## config.mk

```make
export PLATFORM = asap7
export DESIGN_NAME = codec_capture_flat
export DESIGN_NICKNAME = d
export VERILOG_FILES = /design/src/rtl/codec_capture_pkg.sv /design/src/rtl/codec_capture_if.sv /design/src/rtl/codec_capture_sync_fifo.sv /design/src/rtl/codec_capture.sv /design/src/flat_wrapper.sv
export SDC_FILE = /design/constraint.sdc
export NUM_CORES = 1
export LEC_CHECK = 0
export BUFFER_PORTS_ARGS = -buffer_cell BUFx2_ASAP7_75t_R
export CORE_AREA = 1 1 20.2 20.4
export CORNER = WC
export CTS_BUF_LIST = BUFx16f_ASAP7_75t_R
export DETAILED_ROUTE_END_ITERATION = 16
export DIE_AREA = 0 0 21.2 21.4
export PLACE_DENSITY_LB_ADDON = 0.05
export SLEW_MARGIN = 20
export SYNTH_ARGS = -nofsm -noshare
export SYNTH_HDL_FRONTEND = slang
export SYNTH_SLANG_ARGS = --single-unit
```

## constraint.sdc

```tcl
# times in ps, capacitances in fF
create_clock -name clk -period 530 [get_ports clk]
set_clock_uncertainty 20 [all_clocks]
set_input_delay 53 -clock clk [delete_from_list [all_inputs] [get_ports clk]]
set_output_delay 53 -clock clk [all_outputs]
set_load 1 [all_outputs]
```

## src/rtl/codec_capture_pkg.sv

```systemverilog
// Shared audio constants for the codec capture path.
package codec_capture_pkg;
  localparam int SAMPLE_WIDTH = 18;
  localparam int FIFO_DEPTH   = 8;

  // fill_level needs one more bit than the pointers so a full FIFO is representable
  function automatic int level_bits(input int depth);
    return $clog2(depth) + 1;
  endfunction
endpackage

```

## src/rtl/codec_capture_if.sv

```systemverilog
// Frame/sample/consumer signal bundle between the codec capture block and its environment.
interface codec_capture_if
  import codec_capture_pkg::*;
#(
  parameter int WIDTH = SAMPLE_WIDTH,
  parameter int DEPTH = FIFO_DEPTH
);
  localparam int LW = level_bits(DEPTH);

  logic             new_frame;
  logic [WIDTH-1:0] codec_sample;
  logic [WIDTH-1:0] sample_out;
  logic             sample_valid;
  logic             sample_ready;
  logic [LW-1:0]    fill_level;
  logic             overflow;
  logic             clear_overflow;

  modport master (
    output new_frame, codec_sample, sample_ready, clear_overflow,
    input  sample_out, sample_valid, fill_level, overflow
  );

  modport slave (
    input  new_frame, codec_sample, sample_ready, clear_overflow,
    output sample_out, sample_valid, fill_level, overflow
  );
endinterface

```

## src/rtl/codec_capture_sync_fifo.sv

```systemverilog
// Power-of-two synchronous FIFO with combinational head read; contents survive reset.
module sync_fifo
  import codec_capture_pkg::*;
#(
  parameter int WIDTH = SAMPLE_WIDTH,
  parameter int DEPTH = FIFO_DEPTH
) (
  input  logic                        clk,
  input  logic                        reset,
  input  logic                        push,
  input  logic                        pop,
  input  logic [WIDTH-1:0]            din,
  output logic [WIDTH-1:0]            dout,
  output logic                        full,
  output logic                        empty,
  output logic [level_bits(DEPTH)-1:0] count
);
  localparam int AW = $clog2(DEPTH);
  localparam int CW = AW + 1;

  logic [WIDTH-1:0] r_mem [DEPTH];
  logic [AW-1:0]    r_wr_ptr;
  logic [AW-1:0]    r_rd_ptr;
  logic [CW-1:0]    r_count;
  logic             w_push;
  logic             w_pop;

  assign empty  = (r_count == '0);
  assign full   = (r_count == CW'(DEPTH));
  assign w_pop  = pop & ~empty;
  // A full FIFO still accepts a write when the head leaves in the same cycle
  assign w_push = push & (~full | w_pop);
  assign dout   = r_mem[r_rd_ptr];
  assign count  = r_count;

  always_ff @(posedge clk) begin
    if (w_push) r_mem[r_wr_ptr] <= din;
  end

  always_ff @(posedge clk or posedge reset) begin
    if (reset) begin
      r_wr_ptr <= '0;
      r_rd_ptr <= '0;
      r_count  <= '0;
    end else begin
      if (w_push) r_wr_ptr <= r_wr_ptr + 1'b1;
      if (w_pop)  r_rd_ptr <= r_rd_ptr + 1'b1;
      case ({w_push, w_pop})
        2'b10:   r_count <= r_count + 1'b1;
        2'b01:   r_count <= r_count - 1'b1;
        default: r_count <= r_count;
      endcase
    end
  end
endmodule

```

## src/rtl/codec_capture.sv

```systemverilog
// Captures one codec sample per rising edge of new_frame into a FIFO, flagging dropped samples.
module codec_capture
  import codec_capture_pkg::*;
#(
  parameter int WIDTH = SAMPLE_WIDTH,
  parameter int DEPTH = FIFO_DEPTH
) (
  input  logic            clk,
  input  logic            reset,
  codec_capture_if.slave  bus
);
  logic                         r_prev_frame;
  logic                         r_overflow;
  logic                         w_capture;
  logic                         w_pop;
  logic                         w_drop;
  logic                         w_full;
  logic                         w_empty;
  logic [WIDTH-1:0]             w_dout;
  logic [level_bits(DEPTH)-1:0] w_count;

  assign w_capture = bus.new_frame & ~r_prev_frame;
  assign w_pop     = ~w_empty & bus.sample_ready;
  assign w_drop    = w_capture & w_full & ~w_pop;

  assign bus.sample_out   = w_dout;
  assign bus.sample_valid = ~w_empty;
  assign bus.fill_level   = w_count;
  assign bus.overflow     = r_overflow;

  sync_fifo #(.WIDTH(WIDTH), .DEPTH(DEPTH)) u_fifo (
    .clk   (clk),
    .reset (reset),
    .push  (w_capture),
    .pop   (bus.sample_ready),
    .din   (bus.codec_sample),
    .dout  (w_dout),
    .full  (w_full),
    .empty (w_empty),
    .count (w_count)
  );

  // prev_frame resets high so a strobe already asserted at release is not taken as an edge
  always_ff @(posedge clk or posedge reset) begin
    if (reset) begin
      r_prev_frame <= 1'b1;
      r_overflow   <= 1'b0;
    end else begin
      r_prev_frame <= bus.new_frame;
      if (w_drop)                  r_overflow <= 1'b1;
      else if (bus.clear_overflow) r_overflow <= 1'b0;
    end
  end
endmodule

```

## src/flat_wrapper.sv

```systemverilog
// flat-port wrapper written by rule: the top's interface ports become plain ports
module codec_capture_flat import codec_capture_pkg::*;
#(
  parameter int WIDTH = SAMPLE_WIDTH,
  parameter int DEPTH = FIFO_DEPTH
)
  (clk, reset, bus_new_frame, bus_codec_sample, bus_sample_ready, bus_clear_overflow, bus_sample_out, bus_sample_valid, bus_fill_level, bus_overflow);
  codec_capture_if #(.WIDTH(WIDTH), .DEPTH(DEPTH)) bus_i ();
  input  logic clk;
  input  logic reset;
  input wire logic [$bits(bus_i.new_frame)-1:0] bus_new_frame;
  input wire logic [$bits(bus_i.codec_sample)-1:0] bus_codec_sample;
  input wire logic [$bits(bus_i.sample_ready)-1:0] bus_sample_ready;
  input wire logic [$bits(bus_i.clear_overflow)-1:0] bus_clear_overflow;
  output wire logic [$bits(bus_i.sample_out)-1:0] bus_sample_out;
  output wire logic [$bits(bus_i.sample_valid)-1:0] bus_sample_valid;
  output wire logic [$bits(bus_i.fill_level)-1:0] bus_fill_level;
  output wire logic [$bits(bus_i.overflow)-1:0] bus_overflow;
  assign bus_i.new_frame = bus_new_frame;
  assign bus_i.codec_sample = bus_codec_sample;
  assign bus_i.sample_ready = bus_sample_ready;
  assign bus_i.clear_overflow = bus_clear_overflow;
  assign bus_sample_out = bus_i.sample_out;
  assign bus_sample_valid = bus_i.sample_valid;
  assign bus_fill_level = bus_i.fill_level;
  assign bus_overflow = bus_i.overflow;
  codec_capture #(.WIDTH(WIDTH), .DEPTH(DEPTH)) u_core (.clk(clk), .reset(reset), .bus(bus_i));
endmodule
```

Word-level counts from Yosys, hierarchy flattened
Memories as Yosys holds them, arrays and structs flattened.
Index checks and enable logic that the tools add are counted.
W data, S select, Z words.
- input bits: 23
- word-level logic and storage cells: 31
- bits in registers: 12
- memory bits (writable): 144
- memories: 1
- output and inout port bits: 24
- memory list (name ; words ; width ; read ports ; clocked after memory_dff ; wr ports ; RTL line ; source):
    u_core.u_fifo.r_mem ; 8 ; 18 ; 1 ; 0 ; 1 ; codec_capture_sync_fifo.sv:21 ; logic [WIDTH-1:0] r_mem [DEPTH];
- mux-type cells: 5
- reduce and logical (&&, ||, !) cells: 3
- bitwise gates (word level): 10
- $add $sub $neg: 4
- equal/unequal tests: 3
- operators with widths (operator ; number):
    $pmux W4 S2 ; 1
    $add A3 B1 Y3 const B ; 2
    $and A1 B1 Y1 ; 5
    $add A4 B1 Y4 const B ; 1
    $eq A4 B4 Y1 const B ; 1
    $logic_not A4 Y1 ; 1
    $mux W1 ; 4
    $not A1 Y1 ; 4
    $reduce_bool A2 Y1 ; 2
    $sub A4 B1 Y4 const B ; 1
    $eq A2 B1 Y1 const B ; 1
    $eq A2 B2 Y1 const B ; 1
    $or A1 B1 Y1 ; 1

Logic depth before layout (Yosys ltp)
Gate-level depths: netlist of the first run.
- depth in word-level cells: 7
- gate-level depth with buffers: 8
- gate-level depth less buffers: 8

By module
From an unflattened synthesis of the first run, not the netlist that was laid out.
- cell total of the unflattened synthesis: 924
- area, all modules: 111.829 sq um
- modules (own cells, without submodules) (module ; instances ; sequential area each (sq um) ; cells an instance ; area each (sq um)):
    sync_fifo ; 1 ; 45.781 ; 913 ; 110.341
    codec_capture ; 1 ; 0.758 ; 11 ; 1.487

Least setup slack after synthesis of the first run
No wires, ideal clock.
- path kind: register to register
- from: register u_core.u_fifo.r_count[0] (netlist: u_core.u_fifo.count[0])
- to: register u_core.u_fifo.r_count[2] (netlist: u_core.u_fifo.count[2])
- data arrival time: 476.9 ps
- library setup time: 34.8 ps
- cell stages (with the launch flop): 9
- period minus slack after synthesis: 531.7 ps
- buffers on the path: 0
- setup slack: -1.7 ps
- cells stage by stage: DFFASRHQNx1 > AND4x1 > NOR2x1 > AND2x2 > FAx1 > NOR2x1 > AO21x1 > AO221x1 > XNOR2x2
- cells in the longest elaborated chain, start to end: 7
- ends and longest elaborated chain (element ; RTL line ; source):
    from (decl) ; codec_capture_sync_fifo.sv:24 ; logic [CW-1:0] r_count;
    from (signal assigned) ; codec_capture_sync_fifo.sv:49 ; 2'b10: r_count <= r_count + 1'b1;
    from (signal assigned) ; codec_capture_sync_fifo.sv:50 ; 2'b01: r_count <= r_count - 1'b1;
    from (signal assigned) ; codec_capture_sync_fifo.sv:51 ; default: r_count <= r_count;
    $logic_not A4 Y1 ; codec_capture_sync_fifo.sv:28 ; assign empty = (r_count == '0);
    $not A1 Y1 ; codec_capture_sync_fifo.sv:30 ; assign w_pop = pop & ~empty;
    $and A1 B1 Y1 ; codec_capture_sync_fifo.sv:30 ;
    $or A1 B1 Y1 ; codec_capture_sync_fifo.sv:32 ; assign w_push = push & (~full | w_pop);
    $and A1 B1 Y1 ; codec_capture_sync_fifo.sv:32 ;
    $eq A2 B1 Y1 or $eq A2 B2 Y1 (tied branches) ; codec_capture_sync_fifo.sv:48 ; case ({w_push, w_pop})
    $pmux W4 S2 or $reduce_bool A2 Y1 (tied branches) ; n/a ;
Parallel ways exist; a longest one is shown, timed or not.
A chain may end at the register's enable or synchronous reset.

Worst setup path in the final report of the first run
- from: register u_core.u_fifo.r_rd_ptr[0]
- to: output port bus_sample_out[11]
- cells in the longest elaborated chain, start to end: 1
- ends and longest elaborated chain (element ; RTL line ; source):
    from (decl) ; codec_capture_sync_fifo.sv:23 ; logic [AW-1:0] r_rd_ptr;
    from (signal assigned) ; codec_capture_sync_fifo.sv:47 ; if (w_pop) r_rd_ptr <= r_rd_ptr + 1'b1;
    $mem_v2 Z8 W18 ; n/a ;
    to (decl) ; flat_wrapper.sv:15 ; output wire logic [$bits(bus_i.sample_out)-1:0] bus_sample_out;
Every way passes these cells.

==> results of run 1 <==
-- worst max-delay path, cell delays in order, from the launching register on --
cell and delay [ps]:
DFFASRHQNx1 85, BUFx6f 37, BUFx16f 33, NAND2x1 21, OA211x2 59, OR3x1 46, OA21x2 27, BUFx2 31
-- power by group --
group	internal, mW	leakage [nW]	total [mW]	switching, mW
clock	0.216	158	0.337	0.121
sequential	0.535	486	0.640	0.105
combinational	0.465	723	0.798	0.332
total	1.22	1370	1.77	0.557
-- cell usage after synthesis (all sizes together) (4+ instances only) --
| cell type | count |
|---|---|
| DFFHQN | 144 |
| NAND2 | 112 |
| AO21 | 111 |
| NOR2 | 91 |
| OA21 | 75 |
| INV | 68 |
| BUF | 58 |
| OA211 | 54 |
| OR3 | 23 |
| OAI21 | 20 |
| OR2 | 20 |
| DFFASRHQN | 12 |
| AND4 | 8 |
| XNOR2 | 6 |
| AND2 | 4 |
-- cell families (layout without fill, tap and decap cells) --
group,Yosys count,after routing,share of synthesized area
buf+inv,126,194,0.0942
simple gates,266,266,0.217
compound gates,264,264,0.251
other cells,1,12,0.000401
xor+xnor,6,6,0.00882
flops,156,156,0.427
fa+ha+maj,1,1,0.00187
-- placed cells by master, fill, tap and decap left out, types with 20 or more instances in the layout --
cell type and instances:
DFFHQNx1 144, NAND2x1 108, NOR2x1 91, OA21x2 75, INVx1 69, BUFx2 67
AO21x1 61, OA211x2 54, AO21x2 50, OR3x1 23, BUFx16f 22, OR2x2 20
OAI21x1 20
-- layout make-up --
cell class / instances / share of cell area
Multi-Input combinational cell: 537 / 0.426
Sequential cell: 156 / 0.378
Timing Repair Buffer: 94 / 0.0744
Clock buffer: 21 / 0.0546
Tap cell: 142 / 0.0336
Inverter: 68 / 0.0242
Clock inverter: 11 / 0.00568
Tie cell: 12 / 0.00426
-- per-layer routing --
metal / wire length [um] / part of all wire
M2: 1120 / 0.45
M7: 0 / 0
M5: 32 / 0.013
M6: 0 / 0
M4: 136 / 0.055
M3: 1180 / 0.48
-- what timing repair did --
| item | CTS | global route |
|---|---|---|
| resized for setup | 22 | 24 |
| setup buffers | 3 | 0 |
| hold endpoints to repair | 58 | 0 |
| cloned | 1 | 2 |
| hold buffers | 14 | 0 |
| setup endpoints to repair | 18 | 18 |
| pin swaps | 0 | 2 |
-- state kept, by name (all words and copies together), names as in the netlist --
register and flops:
u_core.u_fifo.r_mem 144, u_core.u_fifo.count 4, u_core.u_fifo.r_rd_ptr 3, u_core.u_fifo.r_wr_ptr 3, u_core.bus.overflow 1, u_core.r_prev_frame 1
-- how the worst min path moves through the flow --
stage,startpoint,end,slack (ps),cells after the start
finish,bus_codec_sample[12],u_core.u_fifo.r_mem[2][12]$_DFFE_PP_,5,2
global route,bus_codec_sample[10],u_core.u_fifo.r_mem[2][10]$_DFFE_PP_,2,2
CTS,bus_codec_sample[6],u_core.u_fifo.r_mem[2][6]$_DFFE_PP_,0.1,2
detailed placement,bus_new_frame,u_core.r_prev_frame$_DFF_PP1_,45,1
global placement,bus_new_frame,u_core.r_prev_frame$_DFF_PP1_,45,1
floorplan,bus_new_frame,u_core.r_prev_frame$_DFF_PP1_,14,0
==> results.json, run 1 <==
{
  "synth.area.top_cells": "DFFHQNx1 38%, NAND2x1 9.0%, NOR2x1 7.3%, OA21x2 7.0%, OA211x2 5.8%",
  "synth_top_flop_cell": "DFFHQNx1",
  "first_iter_violations": 120,
  "wire_per_inst_um": 2.38,
  "clock_path_buffers": 2,
  "synth-seq-area-share": 0.427,
  "drt-total-wl_um": 2470,
  "track_usage": 0.0666,
  "final.setup.tns_ps": 0,
  "grt_overflow": 0,
  "dp_hpwl_um": 1540,
  "insertion_delay_ps": 84,
  "drive_gt1_frac": 0.383,
  "gr-usage-m2": 0.160,
  "powerDensity_nw_per_um2": 14400,
  "setup_ws_ps": 6.62,
  "clkSlewWorstSetupHoldPaths_ps": 17,
  "grt.m4_usage": 0.0197,
  "yosysUniqueCellTypes": 30,
  "endpoint": "bus_sample_out[11]",
  "grt_pass1_wl_um": 3710,
  "port_buffers": 46,
  "regArea_um2": 46.5,
  "rsz0062_at_grt": "true",
  "max_freq_mhz": 1910,
  "ir_drop_mv": 3.58,
  "synth.largest_area_cell": "DFFHQNx1",
  "core.rowCount": 71,
  "placement.cell_area_um2": 113,
  "root_buffer": "BUFx16f",
  "m3_usage": 0.130,
  "final_core_util": 0.335,
  "setup_viol": 0,
  "finish.net_count": 910,
  "critPathKind": "flop to output pin",
  "synth.avg_cell_area_um2": 0.133,
  "leakagePower_nw": 1370,
  "die_h_um": 21.4,
  "post-place-ws_ps": 29.6,
  "crit_start": "u_core.u_fifo.r_rd_ptr[0]$_DFFE_PP0P_",
  "required_ps": 457,
  "htreeDepth": 4,
  "reg2regPathDepth": 8,
  "area_delta_synth_final_pct": 13.0,
  "fillCellCount": 1661,
  "core_um2": 367,
  "crit_path_end_kind": "output pin",
  "r2r_slack_ps": 25,
  "timing.hold.ws_ps": 4.55,
  "first_global_vias": 6611,
  "period_share": 0.988,
  "diodes": 0,
  "avgViaCountPerCell": 6.85,
  "drv_slew": 0,
  "status": "finished, final reports clean",
  "ys_ff_latch": 156,
  "min_path_type": "primary input to flop",
  "cts_buffers": 17,
  "yosys_warnings": 1,
  "max-slew-margin-rel": 0.465,
  "fin_cells": 1041,
  "die_w_um": 21.2,
  "start_util": 0.297,
  "finalPower_mw": 1.77,
  "post-route-min-period_ps": 523,
  "grt_max_degree": 37,
  "grt-busiest-layer": "M2",
  "vias": 7129,
  "syn_inst": 820,
  "drc_errors": 0,
  "placed_cells": 989,
  "ant_nets": 0,
  "worstMarginPinSlew_ps": 171,
  "pin_count": 47,
  "clkSinkCount": 156,
  "gp_congestion": 0.522,
  "critical_path.max_fanout": 34,
  "multi_input_area_um2": 52.5,
  "final_cell_area_um2": 123,
  "synth_top_area_frac": 0.385,
  "dieArea_um2": 454,
  "cts_tree": "built",
  "syn_area_um2": 109,
  "max-cap-violations": 0,
  "async_flop_share": 0.0769,
  "r2r-end": "u_core.u_fifo.count[2]$_DFFE_PP0P_",
  "timing.rr.start": "u_core.u_fifo.count[1]$_DFFE_PP0P_",
  "arrival_ps": 450,
  "cp-start-kind": "flop",
  "drt_pass1_iterations": 4,
  "final_hold_viol_count": 0
}
(Power assumes the default switching activity.)
==> run 2, diff against run 1 <==
--- a/config.mk
+++ b/config.mk
@@ -12,6 +12,7 @@
 export DETAILED_ROUTE_END_ITERATION = 16
 export DIE_AREA = 0 0 21.2 21.4
 export PLACE_DENSITY_LB_ADDON = 0.05
+export SETUP_SLACK_MARGIN = 15.0
 export SLEW_MARGIN = 20
 export SYNTH_ARGS = -nofsm -noshare
 export SYNTH_HDL_FRONTEND = slang
==> results.json, run 2 (synthesis results as in run 1) <==
{
  "start_util": 0.297,
  "max_freq_mhz": 1920,
  "required_ps": 457,
  "min-delay-start": "bus_codec_sample[9]",
  "fillCellCount": 1713,
  "htreeDepth": 4,
  "rsz0062_at_grt": "true",
  "final_hold_viol_count": 0,
  "finalPower_mw": 1.83,
  "powerDensity_nw_per_um2": 14500,
  "cp-start-kind": "flop",
  "path_cells": "BUFx6f, BUFx10, NAND2x1, OA211x2, OR3x1, OA21x2, BUFx2",
  "max-cap-violations": 0,
  "slowest_stage": "DFFASRHQNx1",
  "drc_errors": 0,
  "port_buffers": 46,
  "diodes": 0,
  "layout_common_cells": "144 x DFFHQNx1, 111 x NAND2x1, 91 x NOR2x1",
  "status": "finished, final reports clean",
  "clock_path_buffers": 2,
  "clkSinkCount": 156,
  "core_um2": 367,
  "track_usage": 0.0685,
  "dieArea_um2": 454,
  "setup_viol": 0,
  "timing.rr.start": "u_core.u_fifo.count[1]$_DFFE_PP0P_",
  "pin_count": 47,
  "avgViaCountPerCell": 6.88,
  "critPathMaxStageDelay_ps": 86,
  "grt_overflow": 0,
  "largest_register": "u_core.u_fifo.r_mem",
  "first_global_vias": 6730,
  "max-slew-margin-rel": 0.471,
  "core.rowCount": 71,
  "cts_tree": "built",
  "post-place-ws_ps": 56.2,
  "final_common_cell": "DFFHQNx1",
  "finish.net_count": 927,
  "critical_path.max_fanout": 23,
  "gp_congestion": 0.524,
  "drive_gt1_frac": 0.394,
  "die_w_um": 21.2,
  "wire_per_inst_um": 2.38,
  "crit_start": "u_core.u_fifo.r_rd_ptr[0]$_DFFE_PP0P_",
  "drt_pass1_iterations": 3,
  "arrival_ps": 448,
  "min_path_type": "primary input to flop",
  "die_h_um": 21.4,
  "clkSlewWorstSetupHoldPaths_ps": 19,
  "grt_max_degree": 37,
  "cts_buffers": 17,
  "crit_path_end_kind": "output pin",
  "drv_slew": 0,
  "period_share": 0.984,
  "grt_pass1_wl_um": 3790,
  "r2r_slack_ps": 55,
  "ir_drop_mv": 3.38,
  "reg2regPathDepth": 8,
  "setup_ws_ps": 8.63,
  "placement.cell_area_um2": 113,
  "leakagePower_nw": 1420,
  "root_buffer": "BUFx16f",
  "first_iter_violations": 82,
  "worstMarginPinSlew_ps": 169,
  "insertion_delay_ps": 85,
  "post-route-min-period_ps": 521,
  "area_delta_synth_final_pct": 15.7,
  "final_cell_area_um2": 126,
  "vias": 7280,
  "dp_hpwl_um": 1520,
  "largest_reg_flops": 144,
  "ant_nets": 0,
  "critPathKind": "flop to output pin",
  "drt-total-wl_um": 2520,
  "hold_path_depth": 2
}
run 2: cell types whose count changed in the layout (fill, tap and decap cells not counted), sizes merged:
cell / delta
BUF: +19
INV: -4
CKINVDC: +2
run 2: where the power goes:
group / switching [mW] / total (mW) / leakage (nW) / internal [mW]
Combinational: 0.339 / 0.822 / 759 / 0.482
Sequential: 0.104 / 0.638 / 486 / 0.534
Clock: 0.131 / 0.371 / 178 / 0.239
run 2: metal layers:
layer / GRT usage / routed length (um) / vias up
M1: - / - / 2869
M2: 0.163 / 1160 / 4151
M3: 0.135 / 1190 / 237
M4: 0.0196 / 121 / 23
M5: 0.0152 / 40 / 0
M6: 0 / 0 / 0
M7: 0 / 0 / -
run 2: area by class of cell:
class	instances	area, um^2	area share
multi-input combinational	537	52.4	0.415
sequential	156	46.5	0.369
timing repair buffer	111	10.9	0.0867
clock buffer	23	7.38	0.0584
tap	142	4.14	0.0328
inverter	68	3.05	0.0241
clock inverter	9	1.31	0.0104
tie	12	0.525	0.00416
run 2: repair_timing:
item                                    4_1_cts  5_1_grt
gates resized for setup                      56        1
endpoints found under the setup margin       18       18
setup buffers                                 9        0
hold buffers                                 19        0
endpoints found under the hold margin        71        0
gates cloned                                  7        0
pin swaps                                     2        0
run 2: path summary, 6_finish.rpt:
path,to
min,u_core.u_fifo.r_mem[6][9]$_DFFE_PP_
min reg2reg,u_core.u_fifo.r_mem[6][8]$_DFFE_PP_
max reg2reg,u_core.u_fifo.count[2]$_DFFE_PP0P_
max,bus_sample_out[17]
max in group asynchronous,u_core.r_prev_frame$_DFF_PP1_
min in group asynchronous,u_core.bus.overflow$_DFFE_PP0P_
run 2: through the flow:
step / instances / TNS (ps) / utilization / hold WS [ps]
after CTS: 1058 / 0 / 0.343 / 0.352
after global placement: 991 / 0 / 0.307 / 44.6
after floorplan: 831 / 0 / - / 14.1
after detailed placement: 991 / 0 / 0.307 / 44.8
after global routing: 1058 / -90.7 / 0.344 / 1.95
final: 1058 / 0 / 0.344 / 5.42
run 2: critical path: cells and delay by family, from the launching register on:
family | cells | cell delay, ps
buffers and inverters | 3 | 118
and+or+nand+nor | 2 | 68
DFF | 1 | 86
AOI/OAI and AO/OA | 2 | 88
